Note: the PDK is modified. The flow below ran on IHP SG13G2 with a modified .lib file, in which the cells' delays, pin capacitances and power were randomly rescaled. The results are therefore not those of the original IHP SG13G2. The other PDK files (.lef, .gds, wire RC) are unchanged.

File: src/rtl/usr_pkg.sv
// Shared definitions for the universal shift register: ctrl codes and a shift-op helper.
package usr_pkg;

    localparam logic [2:0] USR_HOLD = 3'b000;
    localparam logic [2:0] USR_SHL  = 3'b001;
    localparam logic [2:0] USR_SHR  = 3'b010;
    localparam logic [2:0] USR_LOAD = 3'b011;
    localparam logic [2:0] USR_ROTL = 3'b100;
    localparam logic [2:0] USR_ROTR = 3'b101;
    localparam logic [2:0] USR_ASR  = 3'b110;
    localparam logic [2:0] USR_CLR  = 3'b111;

    // True for the ops that move bits and therefore advance the shift counter.
    function automatic logic is_shift(input logic [2:0] ctrl);
        return (ctrl == USR_SHL)  || (ctrl == USR_SHR) ||
               (ctrl == USR_ROTL) || (ctrl == USR_ROTR) ||
               (ctrl == USR_ASR);
    endfunction

endpackage

File: src/rtl/usr_shift_counter.sv
// Shift counter with wrap at WIDTH shifts and a registered one-cycle frame_done pulse.
module usr_shift_counter #(
    parameter int WIDTH = 8,
    parameter int CW    = $clog2(WIDTH + 1)
) (
    input  logic          clk,
    input  logic          reset,
    input  logic          en,
    input  logic          inc,
    input  logic          clr,
    output logic [CW-1:0] cnt,
    output logic          frame_done
);

    localparam logic [CW-1:0] LAST = CW'(WIDTH - 1);

    // Count enabled shifts; load/clear restart the frame, the WIDTH-th shift wraps and pulses.
    always_ff @(posedge clk or negedge reset) begin
        if (!reset) begin
            cnt        <= '0;
            frame_done <= 1'b0;
        end else if (!en) begin
            frame_done <= 1'b0;
        end else if (clr) begin
            cnt        <= '0;
            frame_done <= 1'b0;
        end else if (inc) begin
            if (cnt == LAST) begin
                cnt        <= '0;
                frame_done <= 1'b1;
            end else begin
                cnt        <= cnt + 1'b1;
                frame_done <= 1'b0;
            end
        end else begin
            frame_done <= 1'b0;
        end
    end

endmodule

File: src/rtl/universal_shift_register_p.sv
// Universal shift register: data register, op mux, serial outputs and the frame counter.
module universal_shift_register_p
    import usr_pkg::*;
#(
    parameter int WIDTH = 8,
    parameter int CW    = $clog2(WIDTH + 1)
) (
    input  logic             clk,
    input  logic             reset,
    input  logic             en,
    input  logic [2:0]       ctrl,
    input  logic [WIDTH-1:0] d,
    input  logic             sin_l,
    input  logic             sin_r,
    output logic [WIDTH-1:0] q,
    output logic             sout_msb,
    output logic             sout_lsb,
    output logic [CW-1:0]    cnt,
    output logic             frame_done
);

    logic [WIDTH-1:0] q_next;
    logic             restart;

    assign restart  = (ctrl == USR_LOAD) || (ctrl == USR_CLR);
    assign sout_msb = q[WIDTH-1];
    assign sout_lsb = q[0];

    // Next register value for every ctrl code; anything unexpected holds.
    always_comb begin
        q_next = q;
        case (ctrl)
            USR_HOLD: q_next = q;
            USR_SHL:  q_next = {q[WIDTH-2:0], sin_r};
            USR_SHR:  q_next = {sin_l, q[WIDTH-1:1]};
            USR_LOAD: q_next = d;
            USR_ROTL: q_next = {q[WIDTH-2:0], q[WIDTH-1]};
            USR_ROTR: q_next = {q[0], q[WIDTH-1:1]};
            USR_ASR:  q_next = {q[WIDTH-1], q[WIDTH-1:1]};
            USR_CLR:  q_next = '0;
            default:  q_next = q;
        endcase
    end

    // Data register only moves on enabled edges.
    always_ff @(posedge clk or negedge reset) begin
        if (!reset) begin
            q <= '0;
        end else if (en) begin
            q <= q_next;
        end
    end

    usr_shift_counter #(
        .WIDTH(WIDTH),
        .CW   (CW)
    ) u_counter (
        .clk       (clk),
        .reset     (reset),
        .en        (en),
        .inc       (is_shift(ctrl)),
        .clr       (restart),
        .cnt       (cnt),
        .frame_done(frame_done)
    );

endmodule

File: config.mk
export PLATFORM = ihp-sg13g2
export DESIGN_NAME = universal_shift_register_p
export DESIGN_NICKNAME = d
export VERILOG_FILES = /design/src/rtl/usr_pkg.sv /design/src/rtl/usr_shift_counter.sv /design/src/rtl/universal_shift_register_p.sv
export SDC_FILE = /design/constraint.sdc
export NUM_CORES = 1
export LEC_CHECK = 0
export BUFFER_PORTS_ARGS = -buffer_cell sg13g2_buf_4
export CELL_PAD_IN_SITES_DETAIL_PLACEMENT = 0
export CELL_PAD_IN_SITES_GLOBAL_PLACEMENT = 1
export CORE_AREA = 18 18 81 84
export CTS_CLUSTER_DIAMETER = 150
export DETAILED_ROUTE_END_ITERATION = 12
export DIE_AREA = 0 0 99 102
export LIB_FILES = /design/modified/sg13g2_stdcell_typ_1p20V_25C.lib
export PLACE_DENSITY_LB_ADDON = 0.05
export SLEW_MARGIN = 25
export SYNTH_ARGS = -nofsm -noshare
export SYNTH_HDL_FRONTEND = slang
export SYNTH_SLANG_ARGS = --single-unit
File: constraint.sdc
create_clock -name clk -period 0.8 [get_ports clk]
set_input_delay 0.04 -clock clk [delete_from_list [all_inputs] [get_ports clk]]
set_output_delay 0.04 -clock clk [all_outputs]
set_load 0.005 [all_outputs]
File: ihp-sg13g2_excerpts/config.mk
# Some lines of ihp-sg13g2/config.mk
# The design's config.mk overrides what is set with ?=.
export DONT_USE_CELLS += \
sg13g2_lgcp_1 \
sg13g2_sighold \
sg13g2_slgcp_1 \
sg13g2_dfrbp_2
export MIN_ROUTING_LAYER    ?= Metal2
export MAX_ROUTING_LAYER    ?= Metal5
File: ihp-sg13g2_excerpts/tech.lef
# Some lines of ihp-sg13g2/lef/sg13g2_tech.lef
LAYER Metal2
  TYPE ROUTING ;
  DIRECTION VERTICAL ;
  PITCH 0.48 ;
  WIDTH 0.20 ;
END Metal2
LAYER Metal3
  TYPE ROUTING ;
  DIRECTION HORIZONTAL ;
  PITCH 0.42 ;
  WIDTH 0.20 ;
END Metal3
LAYER Metal4
  TYPE ROUTING ;
  DIRECTION VERTICAL ;
  PITCH 0.48 ;
  WIDTH 0.20 ;
END Metal4
LAYER Metal5
  TYPE ROUTING ;
  DIRECTION HORIZONTAL ;
  PITCH 0.42 ;
  WIDTH 0.20 ;
END Metal5
# Some lines of ihp-sg13g2/lef/sg13g2_stdcell.lef
SITE CoreSite
  CLASS CORE ;
  SIZE 0.48 BY 3.78 ;
END CoreSite
File: ihp-sg13g2_excerpts/setRC.tcl
# Some lines of ihp-sg13g2/setRC.tcl
# Resistance in kohm and capacitance in pF, per um of wire. Final timing uses extracted values instead.
set_layer_rc -layer Metal2 -resistance 2.53519E-03 -capacitance 1.69121E-04
set_layer_rc -layer Metal3 -resistance 1.54329E-03 -capacitance 1.82832E-04
set_layer_rc -layer Metal4 -resistance 6.31424E-04 -capacitance 1.66454E-04
set_layer_rc -layer Metal5 -resistance 6.84051E-04 -capacitance 8.57431E-05
set_wire_rc -signal -resistance 2.07259E-03 -capacitance 1.73072E-04
set_wire_rc -clock -resistance 2.48603E-03 -capacitance 1.44812E-04
File: ihp-sg13g2_excerpts/modified/cells.lib
/* Modified .lib (not the original IHP SG13G2 values) */
/* Excerpt of the modified library that the flow read. Cells: for some kinds of gate, the type with
   the most instances after synthesis. It also covers part of the worst setup path after layout.
   Delay tables are given for some arcs of that path, cut to the rows and columns near its slews and
   loads. Further tables are examples, with their first few index points only. Everything else is
   left out. */
/* /design/modified/sg13g2_stdcell_typ_1p20V_25C.lib (modified) */
library (sg13g2_stdcell_typ_1p20V_25C) {
  delay_model : table_lookup;
  capacitive_load_unit (1,pf);
  leakage_power_unit : "1pW";
  time_unit : "1ns";
  voltage_unit : "1V";
  nom_voltage : 1.2;
  power_lut_template (POWER_7x7ds1) {
    variable_1 : input_transition_time;
    variable_2 : total_output_net_capacitance;
  }
  lu_table_template (TIMING_DELAY_7x7ds1) {
    variable_1 : input_net_transition;
    variable_2 : total_output_net_capacitance;
  }
  power_lut_template (passive_POWER_7x1ds1) {
    variable_1 : input_transition_time;
  }
  cell (sg13g2_a21oi_1) {
    area : 9.072;
    cell_leakage_power : 169.426;
    pin (Y) {
      direction : "output";
      function : "!((A1*A2)+B1)";
      timing () {
        related_pin : "A1";
        timing_sense : negative_unate;
        timing_type : combinational;
        cell_rise (TIMING_DELAY_7x7ds1) {
          index_1 ("0.0186, 0.0966, 0.174");
          index_2 ("0.001, 0.0234, 0.039");
          values ( \
            "0.0328371, 0.125092, 0.188115", \
            "0.0508535, 0.147813, 0.211133", \
            "0.0607156, 0.166916, 0.231042" \
          );
        }
      }
      internal_power () {
        related_pin : "B1";
        rise_power (POWER_7x7ds1) {
          index_1 ("0.0186, 0.0966");
          index_2 ("0.001, 0.0234");
          values ( \
            "0.00178587, 0.00214219", \
            "0.00173854, 0.00194401" \
          );
        }
      }
    }
    pin (A1) {
      direction : "input";
      capacitance : 0.00310434;
      rise_capacitance : 0.0030755;
      fall_capacitance : 0.00313318;
    }
    pin (A2) {
      direction : "input";
      capacitance : 0.00314097;
      rise_capacitance : 0.00318869;
      fall_capacitance : 0.00309325;
    }
    pin (B1) {
      direction : "input";
      capacitance : 0.00296464;
      rise_capacitance : 0.00303726;
      fall_capacitance : 0.00289202;
    }
  }
  cell (sg13g2_and2_1) {
    area : 9.072;
    cell_leakage_power : 206.415;
    pin (X) {
      direction : "output";
      function : "(A*B)";
      timing () {
        related_pin : "A";
        timing_sense : positive_unate;
        timing_type : combinational;
        cell_rise (TIMING_DELAY_7x7ds1) {
          index_1 ("0.0186, 0.0966, 0.174");
          index_2 ("0.001, 0.0234");
          values ( \
            "0.0497231, 0.101311", \
            "0.0738654, 0.126184", \
            "0.0897082, 0.142646" \
          );
        }
      }
    }
    pin (A) {
      direction : "input";
      capacitance : 0.00274596;
      rise_capacitance : 0.00274792;
      fall_capacitance : 0.002744;
    }
    pin (B) {
      direction : "input";
      capacitance : 0.00273901;
      rise_capacitance : 0.00279666;
      fall_capacitance : 0.00268136;
    }
  }
  cell (sg13g2_buf_2) {
    area : 9.072;
    cell_leakage_power : 237.824;
    pin (X) {
      direction : "output";
      function : "A";
    }
    pin (A) {
      direction : "input";
      capacitance : 0.00217399;
      rise_capacitance : 0.00221029;
      fall_capacitance : 0.00213768;
    }
  }
  cell (sg13g2_buf_4) {
    area : 14.5152;
    pin (X) {
      direction : "output";
      function : "A";
      timing () {
        related_pin : "A";
        timing_sense : positive_unate;
        timing_type : combinational;
        cell_rise (TIMING_DELAY_7x7ds1) {
          index_1 ("0.0966, 0.174");
          index_2 ("0.001, 0.0936");
          values ( \
            "0.127195, 0.21397", \
            "0.160538, 0.250107" \
          );
        }
      }
    }
    pin (A) {
      direction : "input";
      capacitance : 0.00307278;
      rise_capacitance : 0.00320314;
      fall_capacitance : 0.00294244;
    }
  }
  cell (sg13g2_dfrbpq_1) {
    area : 48.9888;
    cell_leakage_power : 479.885;
    pin (Q) {
      direction : "output";
      function : "IQ";
      timing () {
        related_pin : "CLK";
        timing_sense : non_unate;
        timing_type : rising_edge;
        cell_rise (TIMING_DELAY_7x7ds1) {
          index_1 ("0.0186, 0.0966");
          index_2 ("0.001, 0.0234, 0.039");
          values ( \
            "0.118797, 0.168383, 0.201303", \
            "0.147351, 0.197374, 0.230382" \
          );
        }
      }
    }
    pin (CLK) {
      direction : "input";
      capacitance : 0.00285277;
      rise_capacitance : 0.00305843;
      fall_capacitance : 0.00261283;
      internal_power () {
        rise_power (passive_POWER_7x1ds1) {
          index_1 ("0.0186, 0.0966, 0.174");
          values ( \
            "0.0123724, 0.0119398, 0.0119693" \
          );
        }
      }
    }
    pin (D) {
      direction : "input";
      capacitance : 0.00146221;
      rise_capacitance : 0.00145182;
      fall_capacitance : 0.00147261;
    }
    pin (RESET_B) {
      direction : "input";
      capacitance : 0.00523926;
      rise_capacitance : 0.00524949;
      fall_capacitance : 0.00523073;
    }
    ff (IQ,IQN) {
      clear : "RESET_B'";
      clocked_on : "CLK";
      next_state : "D";
    }
  }
  cell (sg13g2_inv_1) {
    area : 5.4432;
    cell_leakage_power : 61.1131;
    pin (Y) {
      direction : "output";
      function : "!(A)";
      timing () {
        related_pin : "A";
        timing_sense : negative_unate;
        timing_type : combinational;
        cell_rise (TIMING_DELAY_7x7ds1) {
          index_1 ("0.0186, 0.0966, 0.174");
          index_2 ("0.001, 0.0234, 0.039");
          values ( \
            "0.013984, 0.0577299, 0.0871332", \
            "0.0270867, 0.0866177, 0.117193", \
            "0.0336323, 0.1095, 0.143641" \
          );
        }
      }
    }
    pin (A) {
      direction : "input";
      capacitance : 0.00283878;
      rise_capacitance : 0.00289001;
      fall_capacitance : 0.00278755;
    }
  }
  cell (sg13g2_mux2_1) {
    area : 18.144;
    cell_leakage_power : 320.241;
    pin (X) {
      direction : "output";
      function : "(!S*A0)+(S*A1)";
      timing () {
        related_pin : "A0";
        timing_sense : positive_unate;
        timing_type : combinational;
        cell_rise (TIMING_DELAY_7x7ds1) {
          index_1 ("0.0186, 0.0966");
          index_2 ("0.001, 0.0234, 0.039");
          values ( \
            "0.0614324, 0.116346, 0.150862", \
            "0.0890472, 0.144219, 0.178811" \
          );
        }
      }
    }
    pin (A0) {
      direction : "input";
      capacitance : 0.00211322;
      rise_capacitance : 0.00214549;
      fall_capacitance : 0.00208094;
    }
    pin (A1) {
      direction : "input";
      capacitance : 0.0021923;
      rise_capacitance : 0.00222444;
      fall_capacitance : 0.00216016;
    }
    pin (S) {
      direction : "input";
      capacitance : 0.00383824;
      rise_capacitance : 0.00387341;
      fall_capacitance : 0.00380306;
    }
  }
  cell (sg13g2_nand3_1) {
    area : 9.072;
    cell_leakage_power : 127.29;
    pin (Y) {
      direction : "output";
      function : "!(A*B*C)";
      timing () {
        related_pin : "A";
        timing_sense : negative_unate;
        timing_type : combinational;
        cell_rise (TIMING_DELAY_7x7ds1) {
          index_1 ("0.0186, 0.0966, 0.174");
          index_2 ("0.001, 0.0234, 0.039");
          values ( \
            "0.0233129, 0.0813424, 0.12069", \
            "0.0448577, 0.120455, 0.161067", \
            "0.0555487, 0.151536, 0.196828" \
          );
        }
      }
    }
    pin (A) {
      direction : "input";
      capacitance : 0.0024478;
      rise_capacitance : 0.00247838;
      fall_capacitance : 0.00241723;
    }
    pin (B) {
      direction : "input";
      capacitance : 0.00255807;
      rise_capacitance : 0.00264767;
      fall_capacitance : 0.00246846;
    }
    pin (C) {
      direction : "input";
      capacitance : 0.00253229;
      rise_capacitance : 0.00263521;
      fall_capacitance : 0.00242938;
    }
  }
  cell (sg13g2_nor2b_1) {
    area : 9.072;
    cell_leakage_power : 113.324;
    pin (Y) {
      direction : "output";
      function : "!(A+!B_N)";
      timing () {
        related_pin : "A";
        timing_sense : negative_unate;
        timing_type : combinational;
        cell_rise (TIMING_DELAY_7x7ds1) {
          index_1 ("0.0186, 0.0966");
          index_2 ("0.001, 0.0234");
          values ( \
            "0.0271979, 0.129428", \
            "0.0448557, 0.156587" \
          );
        }
      }
      internal_power () {
        related_pin : "B_N";
        rise_power (POWER_7x7ds1) {
          index_1 ("0.0186, 0.0966, 0.174");
          index_2 ("0.001, 0.0234, 0.039");
          values ( \
            "0.00515169, 0.00534918, 0.00533507", \
            "0.00503406, 0.00528684, 0.00539745", \
            "0.00499468, 0.00522686, 0.00523492" \
          );
        }
      }
    }
    pin (A) {
      direction : "input";
      capacitance : 0.00306965;
      rise_capacitance : 0.00314725;
      fall_capacitance : 0.00299206;
    }
    pin (B_N) {
      direction : "input";
      capacitance : 0.00237923;
      rise_capacitance : 0.00241094;
      fall_capacitance : 0.00234753;
    }
  }
  cell (sg13g2_o21ai_1) {
    area : 9.072;
    cell_leakage_power : 145.636;
    pin (Y) {
      direction : "output";
      function : "!((A1+A2)*B1)";
      timing () {
        related_pin : "A1";
        timing_sense : negative_unate;
        timing_type : combinational;
        cell_rise (TIMING_DELAY_7x7ds1) {
          index_1 ("0.0186, 0.0966");
          index_2 ("0.001, 0.0234");
          values ( \
            "0.0568153, 0.190083", \
            "0.0810461, 0.217627" \
          );
        }
      }
    }
    pin (A1) {
      direction : "input";
      capacitance : 0.00269724;
      rise_capacitance : 0.00277134;
      fall_capacitance : 0.00262314;
    }
    pin (A2) {
      direction : "input";
      capacitance : 0.00267248;
      rise_capacitance : 0.00282203;
      fall_capacitance : 0.00252293;
    }
    pin (B1) {
      direction : "input";
      capacitance : 0.0025677;
      rise_capacitance : 0.0026397;
      fall_capacitance : 0.00249571;
    }
  }
  cell (sg13g2_or3_1) {
    area : 12.7008;
    cell_leakage_power : 170.692;
    pin (X) {
      direction : "output";
      function : "(A+B+C)";
      timing () {
        related_pin : "A";
        timing_sense : positive_unate;
        timing_type : combinational;
        cell_rise (TIMING_DELAY_7x7ds1) {
          index_1 ("0.0186, 0.0966, 0.174");
          index_2 ("0.001, 0.0234");
          values ( \
            "0.0794044, 0.162602", \
            "0.129694, 0.213377", \
            "0.163884, 0.24891" \
          );
        }
      }
    }
    pin (A) {
      direction : "input";
      capacitance : 0.00223104;
      rise_capacitance : 0.00224014;
      fall_capacitance : 0.00222195;
    }
    pin (B) {
      direction : "input";
      capacitance : 0.00217376;
      rise_capacitance : 0.00220537;
      fall_capacitance : 0.00214216;
    }
    pin (C) {
      direction : "input";
      capacitance : 0.00206665;
      rise_capacitance : 0.00214948;
      fall_capacitance : 0.00198383;
    }
  }
  cell (sg13g2_xnor2_1) {
    area : 14.5152;
    cell_leakage_power : 163.604;
    pin (Y) {
      direction : "output";
      function : "!(A^B)";
      timing () {
        related_pin : "A";
        timing_sense : non_unate;
        timing_type : combinational;
        cell_rise (TIMING_DELAY_7x7ds1) {
          index_1 ("0.0186, 0.0966");
          index_2 ("0.001, 0.0234, 0.039");
          values ( \
            "0.0369893, 0.126762, 0.187916", \
            "0.0557177, 0.148636, 0.210038" \
          );
        }
      }
    }
    pin (A) {
      direction : "input";
      capacitance : 0.00399147;
      rise_capacitance : 0.00401504;
      fall_capacitance : 0.00396791;
    }
    pin (B) {
      direction : "input";
      capacitance : 0.0036127;
      rise_capacitance : 0.00362782;
      fall_capacitance : 0.00359758;
    }
  }
}
The following results are with the modified .lib, not the original.
### Word level (Yosys, flattened, before mapping)

Cells that the tools add are included.

* bits in registers: 13
* bits of input ports: 16
* output and inout bits: 15
* word-level logic and storage cells: 33

* add/sub/neg operators: 1
* equality and inequality tests: 8
* multiplexer cells: 8
* bitwise gates (word level): 2
* reduce and logical (&&, ||, !) cells: 10

Operator list (count)
* 8-bit case mux with 7 select lines: 1
* 3-bit equality test (second input constant): 4
* 4-bit 2-to-1 mux: 3
* 3-bit by 2-bit equality test with 1-bit output (second input constant): 2
* 1-bit logical OR: 5
* 4-bit by 1-bit adder with 4-bit output (second input constant): 1
* 4-bit by 3-bit equality test with 1-bit output (second input constant): 1
* 1-bit 2-to-1 mux: 4
* 2-bit AND reduction: 2
* 3-bit by 1-bit equality test with 1-bit output (second input constant): 1
* 3-bit zero test: 1
* 3-bit AND reduction: 1
* 1-bit inverter: 2
* 2-bit nonzero test: 1

### Longest topological paths before layout

* depth after elaboration: 8
* gate-level depth with buffers: 6
* mapped depth without buffers: 4

### Cells and area by module

A second synthesis with hierarchy kept.

* cell total of the unflattened synthesis: 110
* area total of the unflattened synthesis: 1630.6 sq um

By module, submodules not included
* universal_shift_register_p: instances 1, cells an instance 87, area an instance 1204.2 sq um
* usr_shift_counter: instances 1, cells an instance 23, area an instance 426.4 sq um

### Worst setup path before layout

No wires, ideal clock.

* path kind: input -> register
* start point: in ctrl[1]
* end point: reg u_counter.cnt[0]
* data arrival time: 542 ps
* setup slack: 170 ps
* cell stages on the path: 6
* buffers on the path: 2
* cells stage by stage: buf_16 nor3_2 nand2b_2 buf_8 nor3_2 a21o_1

* cells in the longest elaborated chain, start to end: 7
* elaborated cells between the ends (all ways): 15
* those cells by class: 7 x eq/ne; 1 x mux; 7 x reduce/logical

Ends and longest elaborated chain
* from (decl): line universal_shift_register_p.sv:11 `input logic [2:0] ctrl,`
* 3-bit by 1-bit equality test with 1-bit output / 3-bit by 2-bit equality test with 1-bit output (equally long branches): line usr_pkg.sv:15 `return (ctrl == USR_SHL) || (ctrl == USR_SHR) ||`
* 1-bit logical OR (2 in series): line usr_pkg.sv:15
* 1-bit logical OR (2 in series): line usr_pkg.sv:16 `(ctrl == USR_ROTL) || (ctrl == USR_ROTR) ||`
* 2-bit nonzero test (no source line)
* 2-bit AND reduction (no source line)
* to (signal assigned): line usr_shift_counter.sv:32 `cnt <= cnt + 1'b1;`
* to (decl): line usr_shift_counter.sv:11 `output logic [CW-1:0] cnt,`

Parallel ways exist; a longest one is shown, timed or not.
A chain may end at the register's enable or synchronous reset.

### Worst setup path after layout

* start point: reg u_counter.cnt[0]
* end point: out cnt[0]

RTL lines
* to (decl): line universal_shift_register_p.sv:18 `output logic [CW-1:0] cnt,`

No word-level cell between the ends.

### The excerpt's cells in the synthesized netlist

Instances and area
* dfrbpq_1: count 13, area 636.9 sq um
* a21oi_1: count 11, area 99.8 sq um
* nor2b_1: count 9, area 81.6 sq um
* inv_1: count 8, area 43.5 sq um
* o21ai_1: count 5, area 45.4 sq um
* mux2_1: count 3, area 54.4 sq um
* buf_2: count 3, area 27.2 sq um
* and2_1: count 2, area 18.1 sq um
* nand3_1: count 2, area 18.1 sq um
* buf_4: count 1, area 14.5 sq um
* xnor2_1: count 1, area 14.5 sq um
* or3_1: count 1, area 12.7 sq um
* other types (14): count 32, area 415.2 sq um
* all cells: count 91, area 1482.1 sq um

### Cell delays on the worst setup path of the routed design

Extracted parasitics: loads include the wires, and delays are computed at the effective capacitance, not at the whole load.

* path kind: register -> output
* launch clock arrival: 0.1933 ns

Arcs
* dfrbpq_1: pins CLK->Q, edge in and out rise->rise, wire delay to the input 0.0000 ns, input slew 0.0839 ns, output load 0.0358 pF, cell delay 0.2186 ns, output arrival 0.4119 ns
* buf_4: pins A->X, edge in and out rise->rise, wire delay to the input 0.0004 ns, input slew 0.1142 ns, output load 0.0067 pF, cell delay 0.1402 ns, output arrival 0.5524 ns

* data arrival time: 0.5525 ns
* required time: 0.7600 ns
* setup slack: 0.2075 ns

The following results are with the modified .lib, not the original.
==> out/qor.log <==
qor: sta.clock_skew 0.00751 ns
qor: logic_synthesis.combinational_family_with_the_most_area_after_synthesis compound AO/OA/AOI/OAI gates
qor: logic_synthesis.ys_ff_latch 13
qor: logic_synthesis.synth_xor_xnor_area_share 0.979%
qor: sta.slew_violations 0
qor: clock_tree.cts_setup_buffers 0
qor: critical_path.cp-start-kind flop
qor: power.ir_worst_vdd 9.65 mV
qor: logic_synthesis.synth_compound_area_share 23.6%
qor: logic_synthesis.yosys.cell_count.top_type dfrbpq_1
qor: detailed_routing.vias_post_dr 763
qor: detailed_routing.initial_drc_count 64
qor: critical_path.cp.arrival 0.55 ns
qor: critical_path.cp_slowest_cell dfrbpq_1
qor: placement.dp.final_hpwl 2600 µm
qor: floorplanning.initial_cell_density_of_the_core 37.0%
qor: clock_tree.clock_latency 0.20 ns
qor: floorplanning.fp-row-count 17
qor: logic_synthesis.synth_top_area_cell dfrbpq_1
qor: detailed_routing.routed_via_density 6.10
qor: power.power.static_leakage 159 nW
qor: critical_path.path_cells buf_4
qor: clock_tree.cts_max_level 1
qor: clock_tree.ctsResizeCount 0
qor: logic_synthesis.yosys_most_used_dff dfrbpq_1
qor: floorplanning.die_h 102 µm
qor: logic_synthesis.synth.distinct_cells 26
qor: detailed_routing.postRouteWirelength 3270 µm
qor: clock_tree.clkSinkCount 13
qor: critical_path.endpoint cnt[0]
qor: critical_path.worst-path-stages 1
qor: floorplanning.floorplan.tapcells 0
qor: sta.timing.max_slew.rel_slack 90.2%
qor: detailed_routing.wl_metal4 13 µm
qor: sta.hold_ws 0.0291 ns
qor: floorplanning.io_pins 31
qor: sta.setup_tns 0 ns
qor: placement.place.port_buffers 30
qor: detailed_routing.drt.antenna.violating_nets 0
qor: cells_and_area.regArea 637 µm²
qor: global_routing.gr-usage-metal2 11.5%
qor: cells_and_area.drive_above_1_share 32.0%
qor: floorplanning.die_w 99 µm
qor: critical_path.max_stage_delay 0.22 ns
qor: critical_path.worst_path_dominant_cell_family flip-flops
qor: global_routing.grt_antenna_before_repair 0
qor: logic_synthesis.ys_seq_area_share 43.0%
qor: logic_synthesis.post_synth_mux_area_share 3.67%
qor: global_routing.overflow 0
qor: logic_synthesis.syn-num-nets 107
qor: detailed_routing.avgRoutedWirePerCell 26.2 µm
qor: detailed_routing.detail_route.first_pass.iterations 4
qor: global_routing.grt_max_degree 9
qor: floorplanning.core_area 4010 µm²
qor: sta.fanout_violations 0
qor: clock_tree.maximum_count_of_clock_buffers_along_a_single_path 2
qor: sta.worst_pin_slew 0.246 ns
qor: logic_synthesis.post_synth_main_area_contributors dfrbpq_1 43%, a221oi_1 7.8%, a21oi_1 6.7%
qor: critical_path.timing.reg2reg.setup_slack 0.29 ns
qor: hold_path.min_delay_worst_type primary input to asynchronous set/reset pin
qor: global_routing.gr-usage-metal3 7.84%
qor: logic_synthesis.synth_commonest_cells 13 x dfrbpq_1, 11 x a21oi_1, 9 x nor2b_1, 8 x a221oi_1, 8 x inv_1
qor: power.power.density_cell_area 953 nW/µm²
qor: detailed_routing.routedLengthmetal2 1650 µm
qor: critical_path.worstReg2RegEnd u_counter.frame_done$_DFF_PN0_
qor: critical_path.crit_fanout 8
qor: detailed_routing.dr_drc_count 0
qor: placement.globalplace.congestion 0.489
qor: clock_tree.cts-buffers-inserted 3
qor: power.totalPowerFinal 1.82 mW
qor: logic_synthesis.postSynthCellCount 91
qor: critical_path.worst-endpoint-required 0.76 ns
qor: detailed_routing.wl_metal3 1610 µm
qor: logic_synthesis.synthSimpleGateAreaFrac 17.4%
qor: clock_tree.tritoncts built
qor: critical_path.critical_path_buf_inv_count 1
qor: cells_and_area.fillers 244
qor: sta.max_clock_freq 1.69 GHz
qor: logic_synthesis.post_syn_area 1480 µm²
qor: sta.final_min_period_over_clock_period 74.1%
qor: floorplanning.die_area 10100 µm²
qor: sta.setup_violations 0
qor: logic_synthesis.synthDominantCellAreaShare 43.0%
qor: clock_tree.post_cts_hold_buffer_count 1
qor: logic_synthesis.avgSynthCellArea 16.3 µm²
qor: run.maxCapViolations 0
qor: cells_and_area.multi_input_comb_area 677 µm²
qor: global_routing.grt_most_used_layer Metal2
qor: critical_path.critical_path.endpoint_type output port
qor: global_routing.grtUsagemetal4 0%
qor: logic_synthesis.synth-warning-count 1
qor: cells_and_area.fin_nets 142
qor: cells_and_area.syn2layout_area_growth 28.6%
qor: critical_path.worst_setup_path_startpoint u_counter.cnt[0]$_DFFE_PN0P_
qor: critical_path.worst_r2r_startpoint u_counter.cnt[0]$_DFFE_PN0P_
qor: status.run_status complete, no violations
qor: sta.rsz0062_at_grt false
qor: sta.hold_viol 0
qor: global_routing.grtUsageTotal 4.76%
qor: cells_and_area.antenna-diode-count 0
qor: global_routing.vias_in_the_first_global_route 809
qor: clock_tree.clk_pin_slew 0.09 ns
qor: critical_path.r2r_depth 2
qor: critical_path.worstSetupPathType flop to output port
qor: sta.period_needed 0.593 ns
qor: global_routing.grt_first_pass_wirelength 5270 µm
qor: clock_tree.cts_root_buffer buf_2
## cell families (layout without fill, tap and decap cells)
family                 after synthesis  count (layout)
AO/OA/AOI/OAI                       32              32
AND/OR/NAND/NOR                     26              26
buffers and inverters               16              50
flip-flops                          13              13
multiplexers                         3               3
XOR/XNOR                             1               1
## state kept, by name, indices dropped and copies added, names as in the netlist
register,flops
u_counter.cnt,4
u_counter.frame_done,1
q,8
## worst min-delay path by stage
| stage | startpoint | to | slack [ns] | cells past startpoint |
|---|---|---|---|---|
| floorplan | reset | q[0]$_DFFE_PN0P_ | 0.11 | 0 |
| detailed placement | en | q[7]$_DFFE_PN0P_ | 0.21 | 3 |
| global route | reset | u_counter.cnt[2]$_DFFE_PN0P_ | 0.02 | 1 |
| CTS | reset | u_counter.cnt[2]$_DFFE_PN0P_ | 0.03 | 1 |
| global placement | u_counter.cnt[3]$_DFFE_PN0P_ | u_counter.frame_done$_DFF_PN0_ | 0.20 | 1 |
| finish | reset | u_counter.cnt[2]$_DFFE_PN0P_ | 0.03 | 1 |
## layer usage
metal	part of all wire, %	up-vias
Metal1	-	405
Metal2	50	352
Metal4	0.40	0
Metal5	0	-
Metal3	49	6
## layout by cell type (no fill, tap or decap), drive strengths merged
master / synthesis / final
a21o: 1 / 1
a21oi: 11 / 11
a221oi: 8 / 8
a22oi: 7 / 7
and2: 2 / 2
and3: 1 / 1
buf: 8 / 41
dfrbpq: 13 / 13
dlygate4sd3: 0 / 1
inv: 8 / 8
mux2: 3 / 3
nand2: 2 / 2
nand2b: 2 / 2
nand3: 2 / 2
nand4: 1 / 1
nor2: 3 / 3
nor2b: 9 / 9
nor3: 2 / 2
nor4: 1 / 1
o21ai: 5 / 5
or3: 1 / 1
xnor2: 1 / 1
## metrics by stage
stage / cell area [µm²] / setup slack (ns) / util, % / instances
4_1_cts: 1910 / 0.194 / 47.6 / 125
6_report: 1910 / 0.207 / 47.6 / 125
3_5_place_dp: 1850 / 0.121 / 46.1 / 120
5_1_grt: 1910 / 0.149 / 47.6 / 125
3_3_place_gp: 1850 / 0.115 / 46.1 / 120
2_1_floorplan: 1480 / 0.170 / - / 91
## report_power, final
part	switching [mW]	internal [mW]
clock	0.139	0.101
combinational	0.144	0.212
sequential	0.0916	1.13
total	0.375	1.44
## cell type report
type / instances / share of cell area (%)
multi-input cells: 62 / 35.5
flip-flops and latches: 13 / 33.4
repair buffers: 38 / 26.6
inverters: 8 / 2.28
clock buffers: 4 / 2.19
Note: power is estimated with default switching activity, not from simulation.
